`config.mk`:
```
export PLATFORM = asap7
export DESIGN_NAME = reg_file_arbiter_flat
export DESIGN_NICKNAME = d
export VERILOG_FILES = /design/src/rtl/reg_file_arbiter_pkg.sv /design/src/rtl/reg_file_arbiter_if.sv /design/src/rtl/reg_file_arbiter_rr_arb2.sv /design/src/rtl/reg_file_arbiter.sv /design/src/flat_wrapper.sv
export SDC_FILE = /design/constraint.sdc
export NUM_CORES = 1
export LEC_CHECK = 0
export BUFFER_PORTS_ARGS = -buffer_cell BUFx2_ASAP7_75t_R
export CAP_MARGIN = 15
export CORE_ASPECT_RATIO = 2
export CORE_MARGIN = 1.2
export CORE_UTILIZATION = 47
export CORNER = TC
export CTS_CLUSTER_SIZE = 14
export DETAILED_ROUTE_END_ITERATION = 16
export PLACE_DENSITY = 0.83
export SKIP_LAST_GASP = 1
export SYNTH_ARGS = -nofsm -noshare
export SYNTH_HDL_FRONTEND = slang
export SYNTH_SLANG_ARGS = --single-unit
```
`constraint.sdc`:
```
# times in ps, capacitances in fF
create_clock -name CLK -period 500 [get_ports CLK]
set_input_delay 100 -clock CLK [delete_from_list [all_inputs] [get_ports CLK]]
set_output_delay 100 -clock CLK [all_outputs]
set_load 1 [all_outputs]
```
`src/rtl/reg_file_arbiter_pkg.sv`:
```
// Shared constants for the register-file arbiter: FSM state encoding and
// default register-file geometry.
package reg_file_arb_pkg;

    localparam int DATA_WIDTH_DEF = 16;
    localparam int ADDR_WIDTH_DEF = 3;

    localparam logic [1:0] IDLE   = 2'd0;
    localparam logic [1:0] ACCESS = 2'd1;
    localparam logic [1:0] RESP   = 2'd2;

    typedef enum logic {
        REQUESTER_0 = 1'b0,
        REQUESTER_1 = 1'b1
    } requester_t;

endpackage

```
`src/rtl/reg_file_arbiter_if.sv`:
```
// Bundle of the two requester ports and the register-file side of the arbiter.
// The arbiter uses the slave view; clients and the register file see the master view.
interface reg_file_arbiter_if #(
    parameter int DATA_WIDTH = 16,
    parameter int ADDR_WIDTH = 3
);
    logic                  REQ0;
    logic                  REQ1;
    logic                  WE0;
    logic                  WE1;
    logic [ADDR_WIDTH-1:0] ADDR0;
    logic [ADDR_WIDTH-1:0] ADDR1;
    logic [DATA_WIDTH-1:0] WDATA0;
    logic [DATA_WIDTH-1:0] WDATA1;
    logic                  GNT0;
    logic                  GNT1;
    logic                  RVALID0;
    logic                  RVALID1;
    logic [DATA_WIDTH-1:0] RDATA;
    logic                  BUSY;
    logic                  RF_WrEn;
    logic                  RF_RdEn;
    logic [ADDR_WIDTH-1:0] RF_Address;
    logic [DATA_WIDTH-1:0] RF_WrData;
    logic [DATA_WIDTH-1:0] RF_RdData;

    modport slave (
        input  REQ0, REQ1, WE0, WE1, ADDR0, ADDR1, WDATA0, WDATA1, RF_RdData,
        output GNT0, GNT1, RVALID0, RVALID1, RDATA, BUSY,
        output RF_WrEn, RF_RdEn, RF_Address, RF_WrData
    );

    modport master (
        output REQ0, REQ1, WE0, WE1, ADDR0, ADDR1, WDATA0, WDATA1, RF_RdData,
        input  GNT0, GNT1, RVALID0, RVALID1, RDATA, BUSY,
        input  RF_WrEn, RF_RdEn, RF_Address, RF_WrData
    );
endinterface

```
`src/rtl/reg_file_arbiter_rr_arb2.sv`:
```
// Two-way round-robin winner selection; purely combinational.
module rr_arb2
    import reg_file_arb_pkg::*;
(
    input  logic       i_req0,
    input  logic       i_req1,
    input  requester_t i_last,
    output logic       o_valid,
    output requester_t o_winner
);
    always_comb begin
        o_valid  = i_req0 | i_req1;
        o_winner = REQUESTER_0;
        if (i_req0 && i_req1) begin
            // Contention: whoever did not win last time goes now.
            o_winner = (i_last == REQUESTER_0) ? REQUESTER_1 : REQUESTER_0;
        end else if (i_req1) begin
            o_winner = REQUESTER_1;
        end
    end
endmodule

```
`src/rtl/reg_file_arbiter.sv`:
```
// Round-robin arbiter granting two clients one-cycle access to the register
// file, returning read data with a per-owner RVALID pulse.
module reg_file_arbiter
    import reg_file_arb_pkg::*;
#(
    parameter int DATA_WIDTH = DATA_WIDTH_DEF,
    parameter int ADDR_WIDTH = ADDR_WIDTH_DEF
) (
    input  logic               CLK,
    input  logic               RST,
    reg_file_arbiter_if.slave  bus
);
    logic [1:0]            r_state;
    requester_t            r_last;
    requester_t            r_owner;
    logic                  r_we;
    logic [ADDR_WIDTH-1:0] r_addr;
    logic [DATA_WIDTH-1:0] r_wdata;
    logic [DATA_WIDTH-1:0] r_rdata;
    logic [1:0]            r_rvalid;

    logic       w_any_req;
    requester_t w_winner;
    logic       w_access;

    rr_arb2 u_rr_arb2 (
        .i_req0   (bus.REQ0),
        .i_req1   (bus.REQ1),
        .i_last   (r_last),
        .o_valid  (w_any_req),
        .o_winner (w_winner)
    );

    always_ff @(posedge CLK) begin
        if (RST) begin
            r_state  <= IDLE;
            r_last   <= REQUESTER_1;
            r_owner  <= REQUESTER_0;
            r_we     <= 1'b0;
            r_addr   <= '0;
            r_wdata  <= '0;
            r_rdata  <= '0;
            r_rvalid <= '0;
        end else begin
            r_rvalid <= '0;
            case (r_state)
                IDLE: begin
                    if (w_any_req) begin
                        r_state <= ACCESS;
                        r_owner <= w_winner;
                        r_last  <= w_winner;
                        if (w_winner == REQUESTER_1) begin
                            r_we    <= bus.WE1;
                            r_addr  <= bus.ADDR1;
                            r_wdata <= bus.WDATA1;
                        end else begin
                            r_we    <= bus.WE0;
                            r_addr  <= bus.ADDR0;
                            r_wdata <= bus.WDATA0;
                        end
                    end
                end
                ACCESS: begin
                    r_state <= r_we ? IDLE : RESP;
                end
                RESP: begin
                    // Register file output is valid now, one cycle after RdEn.
                    r_rdata           <= bus.RF_RdData;
                    r_rvalid[r_owner] <= 1'b1;
                    r_state           <= IDLE;
                end
                default: begin
                    r_state <= IDLE;
                end
            endcase
        end
    end

    assign w_access = (r_state == ACCESS);

    assign bus.GNT0       = w_access && (r_owner == REQUESTER_0);
    assign bus.GNT1       = w_access && (r_owner == REQUESTER_1);
    assign bus.RF_WrEn    = w_access && r_we;
    assign bus.RF_RdEn    = w_access && !r_we;
    assign bus.RF_Address = w_access ? r_addr  : '0;
    assign bus.RF_WrData  = w_access ? r_wdata : '0;
    assign bus.RVALID0    = r_rvalid[0];
    assign bus.RVALID1    = r_rvalid[1];
    assign bus.RDATA      = r_rdata;
    assign bus.BUSY       = (r_state != IDLE);
endmodule

```
`src/flat_wrapper.sv`:
```
// flat-port wrapper written by rule: the top's interface ports become plain ports
module reg_file_arbiter_flat import reg_file_arb_pkg::*;
#(
    parameter int DATA_WIDTH = DATA_WIDTH_DEF,
    parameter int ADDR_WIDTH = ADDR_WIDTH_DEF
)
  (CLK, RST, bus_REQ0, bus_REQ1, bus_WE0, bus_WE1, bus_ADDR0, bus_ADDR1, bus_WDATA0, bus_WDATA1, bus_RF_RdData, bus_GNT0, bus_GNT1, bus_RVALID0, bus_RVALID1, bus_RDATA, bus_BUSY, bus_RF_WrEn, bus_RF_RdEn, bus_RF_Address, bus_RF_WrData);
  reg_file_arbiter_if #(.DATA_WIDTH(DATA_WIDTH), .ADDR_WIDTH(ADDR_WIDTH)) bus_i ();
  input  logic CLK;
  input  logic RST;
  input wire logic [$bits(bus_i.REQ0)-1:0] bus_REQ0;
  input wire logic [$bits(bus_i.REQ1)-1:0] bus_REQ1;
  input wire logic [$bits(bus_i.WE0)-1:0] bus_WE0;
  input wire logic [$bits(bus_i.WE1)-1:0] bus_WE1;
  input wire logic [$bits(bus_i.ADDR0)-1:0] bus_ADDR0;
  input wire logic [$bits(bus_i.ADDR1)-1:0] bus_ADDR1;
  input wire logic [$bits(bus_i.WDATA0)-1:0] bus_WDATA0;
  input wire logic [$bits(bus_i.WDATA1)-1:0] bus_WDATA1;
  input wire logic [$bits(bus_i.RF_RdData)-1:0] bus_RF_RdData;
  output wire logic [$bits(bus_i.GNT0)-1:0] bus_GNT0;
  output wire logic [$bits(bus_i.GNT1)-1:0] bus_GNT1;
  output wire logic [$bits(bus_i.RVALID0)-1:0] bus_RVALID0;
  output wire logic [$bits(bus_i.RVALID1)-1:0] bus_RVALID1;
  output wire logic [$bits(bus_i.RDATA)-1:0] bus_RDATA;
  output wire logic [$bits(bus_i.BUSY)-1:0] bus_BUSY;
  output wire logic [$bits(bus_i.RF_WrEn)-1:0] bus_RF_WrEn;
  output wire logic [$bits(bus_i.RF_RdEn)-1:0] bus_RF_RdEn;
  output wire logic [$bits(bus_i.RF_Address)-1:0] bus_RF_Address;
  output wire logic [$bits(bus_i.RF_WrData)-1:0] bus_RF_WrData;
  assign bus_i.REQ0 = bus_REQ0;
  assign bus_i.REQ1 = bus_REQ1;
  assign bus_i.WE0 = bus_WE0;
  assign bus_i.WE1 = bus_WE1;
  assign bus_i.ADDR0 = bus_ADDR0;
  assign bus_i.ADDR1 = bus_ADDR1;
  assign bus_i.WDATA0 = bus_WDATA0;
  assign bus_i.WDATA1 = bus_WDATA1;
  assign bus_i.RF_RdData = bus_RF_RdData;
  assign bus_GNT0 = bus_i.GNT0;
  assign bus_GNT1 = bus_i.GNT1;
  assign bus_RVALID0 = bus_i.RVALID0;
  assign bus_RVALID1 = bus_i.RVALID1;
  assign bus_RDATA = bus_i.RDATA;
  assign bus_BUSY = bus_i.BUSY;
  assign bus_RF_WrEn = bus_i.RF_WrEn;
  assign bus_RF_RdEn = bus_i.RF_RdEn;
  assign bus_RF_Address = bus_i.RF_Address;
  assign bus_RF_WrData = bus_i.RF_WrData;
  reg_file_arbiter #(.DATA_WIDTH(DATA_WIDTH), .ADDR_WIDTH(ADDR_WIDTH)) u_core (.CLK(CLK), .RST(RST), .bus(bus_i));
endmodule
```
=== Word-level counts from Yosys, hierarchy flattened ===
Index checks and enable logic that the tools add are counted.

* Eq/ne operators: 3
* Reduce and logical (&&, ||, !) cells: 11
* $mul: 0
* Multiplexer cells: 13
* Bitwise operators: 3
* Shift operators: 0
* $add $sub $neg: 0
* Div/mod/pow operators: 0
* Magnitude comparators: 2

{| class="wikitable"
|+ Operator list
! cell !! number
|-
| $mux 16 || 2
|-
| $logic_and 1x1->1 || 6
|-
| $mux 3 || 2
|-
| $mux 1 || 5
|-
| $mux 2 || 2
|-
| $pmux 2 s2 || 1
|-
| $eq 2x1->1 const B || 1
|-
| $eq 2x2->1 const B || 1
|-
| $logic_not 2->1 || 1
|-
| $lt 1x2->1 const B || 1
|-
| $ne 2x2->1 const B || 1
|-
| $not 1->1 || 2
|-
| $reduce_and 2->1 || 1
|-
| $reduce_bool 2->1 || 1
|-
| $reduce_or 2->1 || 1
|-
| $demux 1 s1 || 1
|-
| $ge 1x1->1 const B || 1
|-
| $logic_not 1->1 || 1
|-
| $or 1x1->1 || 1
|}

* Memory bits (read-only): 0
* Bits in registers: 42
* Input bits: 60
* Memories kept: 0
* Output and inout port bits: 42
* Bits in writable memories: 0
* Word-level logic and storage cells: 40
* Latch bits: 0

=== Logic depth before layout (Yosys ltp) ===
Gate-level depths: netlist (run 1).

* Depth after elaboration: 4
* Mapped depth: 5
* Mapped depth without buffers: 4

=== Cells and area by module ===
A second synthesis (run 1) with hierarchy kept.

* Cells, all modules: 235
* Area total of the unflattened synthesis: 30.079 µm²

{| class="wikitable"
|+ Modules (own cells, without submodules)
! module !! area an instance (µm²) !! seq. area each (µm²) !! cells each !! instances
|-
| reg_file_arbiter || 29.816 || 12.247 || 232 || 1
|-
| rr_arb2 || 0.262 || 0.000 || 3 || 1
|}

=== Worst setup path before layout (run 1) ===
No wires, ideal clock.

* Kind: register to output
* Start: register u_core.r_state[0]
* End: output bus_GNT1
* Arrival: 170.2 ps
* Cell stages (with the launch flop): 6
* Path slack: 229.8 ps
* Path buffers: 2
* Path through: DFFHQNx1 > BUFx3 > INVx1 > NAND2x1 > BUFx3 > NOR2x1

* Cells in the longest elaborated chain, start to end: 2

{| class="wikitable"
|+ RTL lines
! what !! line !! text
|-
| start: declaration || reg_file_arbiter.sv:13 || <nowiki>logic [1:0] r_state;</nowiki>
|-
| start signal: assignment || reg_file_arbiter.sv:64 || <nowiki>r_state <= r_we ? IDLE : RESP;</nowiki>
|-
| $eq 2x1->1 || reg_file_arbiter.sv:79 || <nowiki>assign w_access = (r_state == ACCESS);</nowiki>
|-
| $logic_and 1x1->1 || reg_file_arbiter.sv:82 || <nowiki>assign bus.GNT1 = w_access && (r_owner == REQUESTER_1);</nowiki>
|-
| end: declaration || flat_wrapper.sv:21 || <nowiki>output wire logic [$bits(bus_i.GNT1)-1:0] bus_GNT1;</nowiki>
|}

Every way passes these cells.

=== Final worst setup path (run 1) ===
* Start: register u_core.r_state[0]
* End: output bus_RF_Address[2]

* Cells in the longest elaborated chain, start to end: 2

{| class="wikitable"
|+ RTL lines
! what !! line !! text
|-
| $eq 2x1->1 || reg_file_arbiter.sv:79 ||
|-
| $mux 3 || reg_file_arbiter.sv:85 || <nowiki>assign bus.RF_Address = w_access ? r_addr : '0;</nowiki>
|-
| end: declaration || flat_wrapper.sv:28 || <nowiki>output wire logic [$bits(bus_i.RF_Address)-1:0] bus_RF_Address;</nowiki>
|}

Every way passes these cells.

==> impl_metrics.py, run 1 <==
metrics = {
    "worst_setup_path": {
        "crit_path_end_kind": "output port",
        "cp_cell_sequence": "BUFx3, INVx1, NAND2x1, BUFx3, NOR2x1, BUFx2",
        "cpPeakStageDelay_ps": 59,
        "cp_data_arrival_time_ps": 326,
        "worst-r2r-setup-slack_ps": 232,
        "setup.worst_path.class": "register to output port",
        "critPathLaunchType": "register",
        "critPathSlowestCell": "NAND2x1",
        "crit_top_cell": "BUFx3",
        "crit_fanout": 20,
        "cp.required_ps": 400,
    },
    "sta": {
        "hold-worst-slack_ps": 64.4,
        "fmax_mhz": 2350,
        "layout_min_cycle_time_ps": 426,
        "slew_viol_final": 0,
        "period_share": 0.852,
        "worst_slew_pin_slew_ps": 216,
        "finClkSkew_ps": 3.76,
        "finalHoldViolCount": 0,
        "final.setup.tns_ps": 0,
        "slew_headroom": 0.324,
        "setup_viol": 0,
        "timing.final.ws_setup_ps": 74.0,
        "rsz0062_at_grt": "no",
    },
    "die": {
        "fp.dieW_um": 7.97,
        "die-area_sq_um": 108,
        "start_util": 0.490,
        "coreArea_sq_um": 59.5,
        "fp-row-count": 40,
        "io_pins": 102,
        "die_y_um": 13.5,
    },
    "global_route": {
        "grt_pass1_vias": 2443,
        "grt_max_degree": 41,
        "grtUsageTotal": 0.0749,
        "grt-ovfl-total": 0,
        "grt_pass1_wl_mm": 1.02,
    },
    "logic_synthesis": {
        "yosysSeqAreaShare": 0.420,
        "synthesis.area_sq_um": 29.2,
        "synth.distinct_cells": 16,
        "synth_nets": 295,
        "syn_area_per_cell_sq_um": 0.124,
        "yosys_warnings": 1,
        "synth_cells": 235,
        "ys_ff_latch": 42,
    },
    "placed_design": {
        "gp_congestion": 0.494,
        "portBuffers": 101,
        "place_area_sq_um": 37.7,
        "place_worst_setup_slack_ps": 137,
        "place_hpwl_um": 504,
        "dpl.cell_count": 401,
    },
    "routing": {
        "drc": 0,
        "drt_first_pass_iters": 2,
        "wl_per_cell_um": 1.59,
        "vias": 2316,
        "m3WireLength_um": 307,
        "wl_um": 650,
        "viasPerCell": 5.66,
        "wl_m4_um": 64,
        "m2Wirelength_um": 197,
        "drt_iter0_markers": 31,
        "postRouteAntennaNets": 0,
    },
    "final_layout": {
        "drive_gt1_frac": 0.535,
        "final_util": 0.649,
        "stdcell_area_sq_um": 38.6,
        "layout.nets": 388,
        "final_cells": 409,
        "area_delta_synth_final_pct": 32.4,
        "antenna_cells": 0,
    },
    "clock_tree": {
        "cts_hold_buf": 0,
        "cts.clk_slew.worst_paths_ps": 24,
        "cts_inserted_buffers": 5,
        "cts_tree": "done",
        "cts-resized-gates": 0,
        "cts-htree-levels": 2,
        "clock-sinks": 42,
        "worstSkewPairLatency_ps": 56,
        "clockRootBuffer": "BUFx4",
        "ctsLongestPathBuffers": 2,
        "postCtsSetupBuffers": 0,
    },
    "power": {
        "p_leak_nw": 33.6,
        "ir_drop_mv": 3.82,
        "finalPower_mw": 0.245,
        "p_per_area_mw_per_mm2": 6350,
    },
    "status": {
        "status": "finished, final reports clean",
    },
    "min_path": {
        "worstHoldPathType": "primary input to register",
    },
    "flow_run": {
        "cap_violations": 0,
    },
}
metal layers:
| metal | global-route usage | share of wire |
|---|---|---|
| M5 | 0.0620 | 0.12 |
| M2 | 0.124 | 0.30 |
| M6 | 0 | 0 |
| M4 | 0.0337 | 0.098 |
| M3 | 0.149 | 0.47 |
| M7 | 0 | 0 |
layout by cell type (no fill, tap or decap), drive strengths merged:
cell | netlist | layout
NAND2 | 22 | 22
OR3 | 2 | 2
BUF | 18 | 112
NOR2 | 23 | 23
INV | 24 | 24
OA21 | 3 | 3
OA211 | 36 | 36
AO21 | 36 | 36
AND3 | 2 | 2
OAI21 | 2 | 2
AND2 | 24 | 24
DFFHQN | 42 | 42
AND4 | 1 | 1
cell families (layout without fill, tap and decap cells):
logic type	after synthesis	in the layout	share of synthesized area
and+or+nand+nor	74	74	0.224
buffers and inverters	42	136	0.0850
DFF	42	42	0.420
AOI/OAI and AO/OA	77	77	0.271
critical path, delay by kind of cell, from the launching register on:
kind                   cells  cell delay [ps]
buffers and inverters      4              137
AND/OR/NAND/NOR            2               76
flip-flops                 1               53
where the power goes:
group | switching, mW | internal [mW] | leakage [nW]
Clock | 0.0313 | 0.0321 | 1.11
Combinational | 0.0278 | 0.0352 | 23.0
Sequential | 0.00657 | 0.112 | 9.42
Total | 0.0657 | 0.179 | 33.6
final cells by class:
class                      instances  area (sq um)
clock buffer                       8         0.904
fill                             370          20.9
inverter                          24          1.06
multi-input combinational        151          14.4
sequential                        42          12.2
tap                               80          2.33
timing repair buffer             104          7.63
path summary, 6_finish.rpt:
| kind | start | depth (start not counted) | endpoint |
|---|---|---|---|
| worst max-delay path | u_core.r_state[0] | 6 | bus_RF_Address[2] |
| worst min-delay path | RST | 3 | u_core.r_rvalid[1] |
| worst max register to register | u_core.r_state[0] | 6 | u_core.r_wdata[4] |
| worst min register to register | u_core.r_owner | 1 | u_core.r_rvalid[0] |
registers in the layout, indices dropped and copies added (netlist names):
register          flops
u_core.r_wdata       16
u_core.r_owner        1
u_core.r_addr         3
u_core.r_state        2
u_core.bus.RDATA     16
u_core.r_we           1
u_core.r_rvalid       2
u_core.r_last         1
synth_stat cells:
library cell / instances / area (sq um)
DFFHQNx1: 42 / 12.2
AO21x1: 36 / 3.15
OA211x2: 36 / 4.20
AND2x2: 23 / 2.01
INVx1: 23 / 1.01
NOR2x1: 23 / 2.01
NAND2x1: 22 / 1.92
BUFx2: 11 / 0.802
BUFx3: 7 / 0.612
OA21x2: 3 / 0.306
AND3x1: 2 / 0.175
OAI21x1: 2 / 0.233
OR3x1: 2 / 0.175
AND2x4: 1 / 0.146
AND4x1: 1 / 0.102
INVx2: 1 / 0.0583
No activity file was read; power rests on OpenSTA's default activity.
==> run 2, diff against run 1 <==
CORE_UTILIZATION = 44   (was 47)
PLACE_DENSITY = 0.82   (was 0.83)
clock period = 351 ps   (was 500 ps; I/O delays follow)
==> impl_metrics.py, run 2 (same netlist as run 1, synthesis figures left out) <==
metrics = {
    "routing": {
        "m2Wirelength_um": 254,
        "viasPerCell": 5.66,
        "top_layer": "M5",
        "drc": 0,
        "drt_first_pass_iters": 4,
        "wl_m4_um": 89,
        "drt_iter0_markers": 9,
        "m3WireLength_um": 269,
        "wl_um": 656,
        "postRouteAntennaNets": 0,
        "wl_per_cell_um": 1.58,
        "vias": 2344,
    },
    "sta": {
        "fmax_mhz": 3140,
        "period_share": 0.907,
        "rsz0062_at_grt": "no",
        "layout_min_cycle_time_ps": 318,
        "worst_slew_pin_slew_ps": 134,
        "slew_headroom": 0.580,
        "finalHoldViolCount": 0,
        "final.setup.tns_ps": 0,
        "slew_viol_final": 0,
        "setup_viol": 0,
        "finClkSkew_ps": 3.38,
    },
    "worst_setup_path": {
        "setup.worst_path.class": "register to output port",
        "worst-path-buf-inv": 3,
        "cpPeakStageDelay_ps": 58,
        "critPathLaunchType": "register",
        "worstRegToRegCells": 6,
        "cp_data_arrival_time_ps": 248,
        "worst-path-stages": 5,
        "cp.required_ps": 281,
        "path_delay_family": "buffers and inverters",
        "crit_fanout": 21,
        "critPathSlowestCell": "DFFHQNx1",
        "crit_path_end_kind": "output port",
        "cp_cell_sequence": "INVx1, NAND2x1, BUFx3, NOR2x1, BUFx2",
    },
    "placed_design": {
        "gp_congestion": 0.499,
        "dpl.cell_count": 406,
        "place_hpwl_um": 505,
        "place_area_sq_um": 38.0,
        "portBuffers": 101,
    },
    "global_route": {
        "grt_max_degree": 41,
        "grt_pass1_wl_mm": 1.08,
        "grt_pass1_vias": 2387,
        "grtUsageTotal": 0.0718,
        "grt-ovfl-total": 0,
    },
    "clock_tree": {
        "cts_tree": "done",
        "cts-htree-levels": 2,
        "postCtsSetupBuffers": 0,
        "clockRootBuffer": "BUFx4",
        "cts_hold_buf": 0,
        "cts_inserted_buffers": 5,
        "clock-sinks": 42,
        "worstSkewPairLatency_ps": 56,
        "cts-resized-gates": 0,
        "cts.clk_slew.worst_paths_ps": 24,
        "ctsLongestPathBuffers": 2,
    },
    "die": {
        "io_pins": 102,
        "die-area_sq_um": 113,
        "die_y_um": 13.9,
        "start_util": 0.454,
        "fp-row-count": 42,
        "coreArea_sq_um": 64.3,
        "fp.dieW_um": 8.16,
    },
    "status": {
        "status": "finished, final reports clean",
    },
    "power": {
        "p_leak_nw": 33.8,
        "ir_drop_mv": 4.88,
        "p_per_area_mw_per_mm2": 9000,
    },
    "final_layout": {
        "layout_common_cells": "BUFx2, DFFHQNx1, AO21x1, OA211x2",
        "final_util": 0.605,
        "drive_gt1_frac": 0.536,
        "antenna_cells": 0,
        "area_delta_synth_final_pct": 33.3,
        "nFillCells": 370,
        "layout.nets": 389,
        "final_cells": 414,
        "stdcell_area_sq_um": 38.9,
        "final_common_cell": "BUFx2",
    },
    "flow_run": {
        "cap_violations": 0,
    },
    "min_path": {
        "worstHoldPathType": "primary input to register",
        "hold_depth": 3,
    },
}
-- run 2: layer usage --
metal	up-vias	GRT usage
M5	0	0.0344
M2	1164	0.156
M7	-	0
M6	0	0
M3	171	0.120
M4	40	0.0467
M1	969	-
-- run 2: metrics by stage --
step                      total power, mW  hold slack (ps)  setup slack (ps)
after global placement              0.265             75.7              98.9
after detailed placement            0.266             76.2              97.5
final                               0.350             35.3              32.7
after floorplan                     0.242             70.2               111
after CTS                           0.352             34.2              31.6
after global routing                0.362             33.7              21.2
-- run 2: final timing paths --
check,from,to,slack (ps)
worst max-delay path,u_core.r_state[0],bus_RF_WrData[8],33
worst min-delay path,RST,u_core.r_rvalid[1],35
worst max register to register,u_core.r_state[0],u_core.r_wdata[5],100
worst min register to register,u_core.r_owner,u_core.r_rvalid[0],76
-- run 2: layout make-up --
cell class              count  area (sq um)  share of cell area
well taps                  84          2.45              0.0630
multi-input cells         151          14.4               0.371
repair buffers            105          7.77               0.200
clock buffers               8         0.904              0.0233
inverters                  24          1.06              0.0274
flip-flops and latches     42          12.2               0.315
-- run 2: worst reg2reg max path: stages, from the launching register on --
cell      delay, ps
DFFHQNx1         58
BUFx3            38
AND2x4           29
OAI21x1          13
BUFx6f           34
AO21x1           43
OA211x2          31
-- run 2: report_power, final --
| group | switching (mW) | internal [mW] | total (mW) |
|---|---|---|---|
| clock | 0.0445 | 0.0457 | 0.0902 |
| sequential | 0.00949 | 0.160 | 0.169 |
| combinational | 0.0403 | 0.0502 | 0.0904 |
==> run 3, diff against run 2 <==
CORE_ASPECT_RATIO = default   (was 2)
SLEW_MARGIN = 20   (was default)
==> impl_metrics.py, run 3 (same netlist as run 1, synthesis figures left out) <==
metrics = {
    "clock_tree": {
        "cts.clk_slew.worst_paths_ps": 41,
        "postCtsSetupBuffers": 0,
        "ctsLongestPathBuffers": 2,
        "cts-resized-gates": 0,
        "worstSkewPairLatency_ps": 55,
        "cts_inserted_buffers": 5,
        "cts_tree": "done",
        "clock-sinks": 42,
        "cts_hold_buf": 0,
        "cts-htree-levels": 2,
        "clockRootBuffer": "BUFx2",
    },
    "final_layout": {
        "layout_common_cells": "BUFx2, DFFHQNx1, AO21x1, OA211x2",
        "final_common_cell": "BUFx2",
        "final_util": 0.606,
        "final_cells": 390,
        "area_delta_synth_final_pct": 30.9,
        "antenna_cells": 0,
        "drive_gt1_frac": 0.539,
        "layout.nets": 391,
        "stdcell_area_sq_um": 38.2,
    },
    "global_route": {
        "grt_pass1_wl_mm": 1.03,
        "grtUsageTotal": 0.0717,
        "grt_max_degree": 22,
        "grt_pass1_vias": 2291,
        "grt-ovfl-total": 0,
    },
    "die": {
        "start_util": 0.463,
        "fp.dieW_um": 10.5,
        "die_y_um": 10.5,
        "die-area_sq_um": 111,
        "fp-row-count": 29,
        "coreArea_sq_um": 63.0,
        "io_pins": 102,
    },
    "sta": {
        "finClkSkew_ps": 5.73,
        "worst_slew_pin_slew_ps": 126,
        "rsz0062_at_grt": "no",
        "period_share": 0.881,
        "slew_headroom": 0.605,
        "final.setup.tns_ps": 0,
        "setup_viol": 0,
        "layout_min_cycle_time_ps": 309,
        "slew_viol_final": 0,
        "fmax_mhz": 3230,
        "hold-worst-slack_ps": 30.2,
        "finalHoldViolCount": 0,
    },
    "placed_design": {
        "gp_congestion": 0.504,
        "place_area_sq_um": 37.3,
        "place_hpwl_um": 502,
        "dpl.cell_count": 382,
        "portBuffers": 101,
    },
    "routing": {
        "wl_m4_um": 76,
        "drt_first_pass_iters": 2,
        "drt_iter0_markers": 63,
        "vias": 2334,
        "wl_um": 649,
        "drc": 0,
        "m3WireLength_um": 261,
        "viasPerCell": 5.98,
        "m2Wirelength_um": 253,
        "wl_per_cell_um": 1.66,
        "postRouteAntennaNets": 0,
    },
    "min_path": {
        "holdPathEnd": "u_core.r_rvalid[1]",
        "worstHoldPathType": "primary input to register",
        "min_from": "RST",
        "hold_depth": 3,
    },
    "flow_run": {
        "cap_violations": 0,
    },
    "worst_setup_path": {
        "critPathLaunchType": "register",
        "cp_data_arrival_time_ps": 239,
        "setup.worst_path.class": "register to output port",
        "r2r_start": "u_core.r_state[1]",
        "worst-r2r-setup-slack_ps": 101,
        "worstRegToRegCells": 3,
        "crit_fanout": 12,
        "reg2reg_to": "u_core.bus.RDATA[1]",
        "crit_path_end_kind": "output port",
        "cp.required_ps": 281,
    },
    "status": {
        "status": "finished, final reports clean",
    },
    "power": {
        "p_leak_nw": 33.8,
        "p_per_area_mw_per_mm2": 9060,
        "ir_drop_mv": 2.31,
    },
}
[run 3: changes by cell type in the layout (fill, tap and decap cells not counted)]
cell	before	now
BUFx10	1	2
BUFx4f	1	0
BUFx4	5	0
BUFx3	3	6
BUFx2	102	106
INVx3	0	1
BUFx6f	1	0
[run 3: worst max-delay path: stages, from the launching register on]
cell      delay, ps
DFFHQNx1         77
NAND2x1          26
BUFx3            38
NOR2x1           17
BUFx2            22
[run 3: cell type report]
type | count | area (sq um)
timing repair buffer | 107 | 7.89
sequential | 42 | 12.2
tap | 58 | 1.69
clock buffer | 7 | 0.773
multi-input combinational | 151 | 14.4
inverter | 24 | 1.06
clock inverter | 1 | 0.0729
fill | 365 | 24.8
[run 3: power breakdown]
part / internal [mW] / switching [mW] / total (mW)
clock: 0.0395 / 0.0470 / 0.0865
sequential: 0.159 / 0.00924 / 0.168
combinational: 0.0505 / 0.0404 / 0.0909
total: 0.249 / 0.0966 / 0.346
[run 3: layer usage]
layer / share of wire / global-route usage
M2: 0.39 / 0.152
M3: 0.40 / 0.123
M4: 0.12 / 0.0399
M5: 0.088 / 0.0403
M6: 0 / 0
M7: 0 / 0
[run 3: through the flow]
stage / total power [mW] / setup WS, ps
final: 0.346 / 41.6
after global routing: 0.358 / 30.2
after CTS: 0.347 / 41.0
after detailed placement: 0.266 / 101
after global placement: 0.265 / 103
after floorplan: 0.242 / 111
[run 3: worst max-delay path by stage]
stage | cells after the start | endpoint | start
detailed placement | 4 | u_core.r_wdata[6] | RST
global route | 5 | bus_RF_WrData[5] | u_core.r_state[0]
finish | 4 | bus_RF_WrData[5] | u_core.r_state[1]
global placement | 4 | u_core.bus.RDATA[9] | RST
floorplan | 5 | bus_GNT1 | u_core.r_state[0]
CTS | 4 | bus_RF_WrData[5] | u_core.r_state[1]
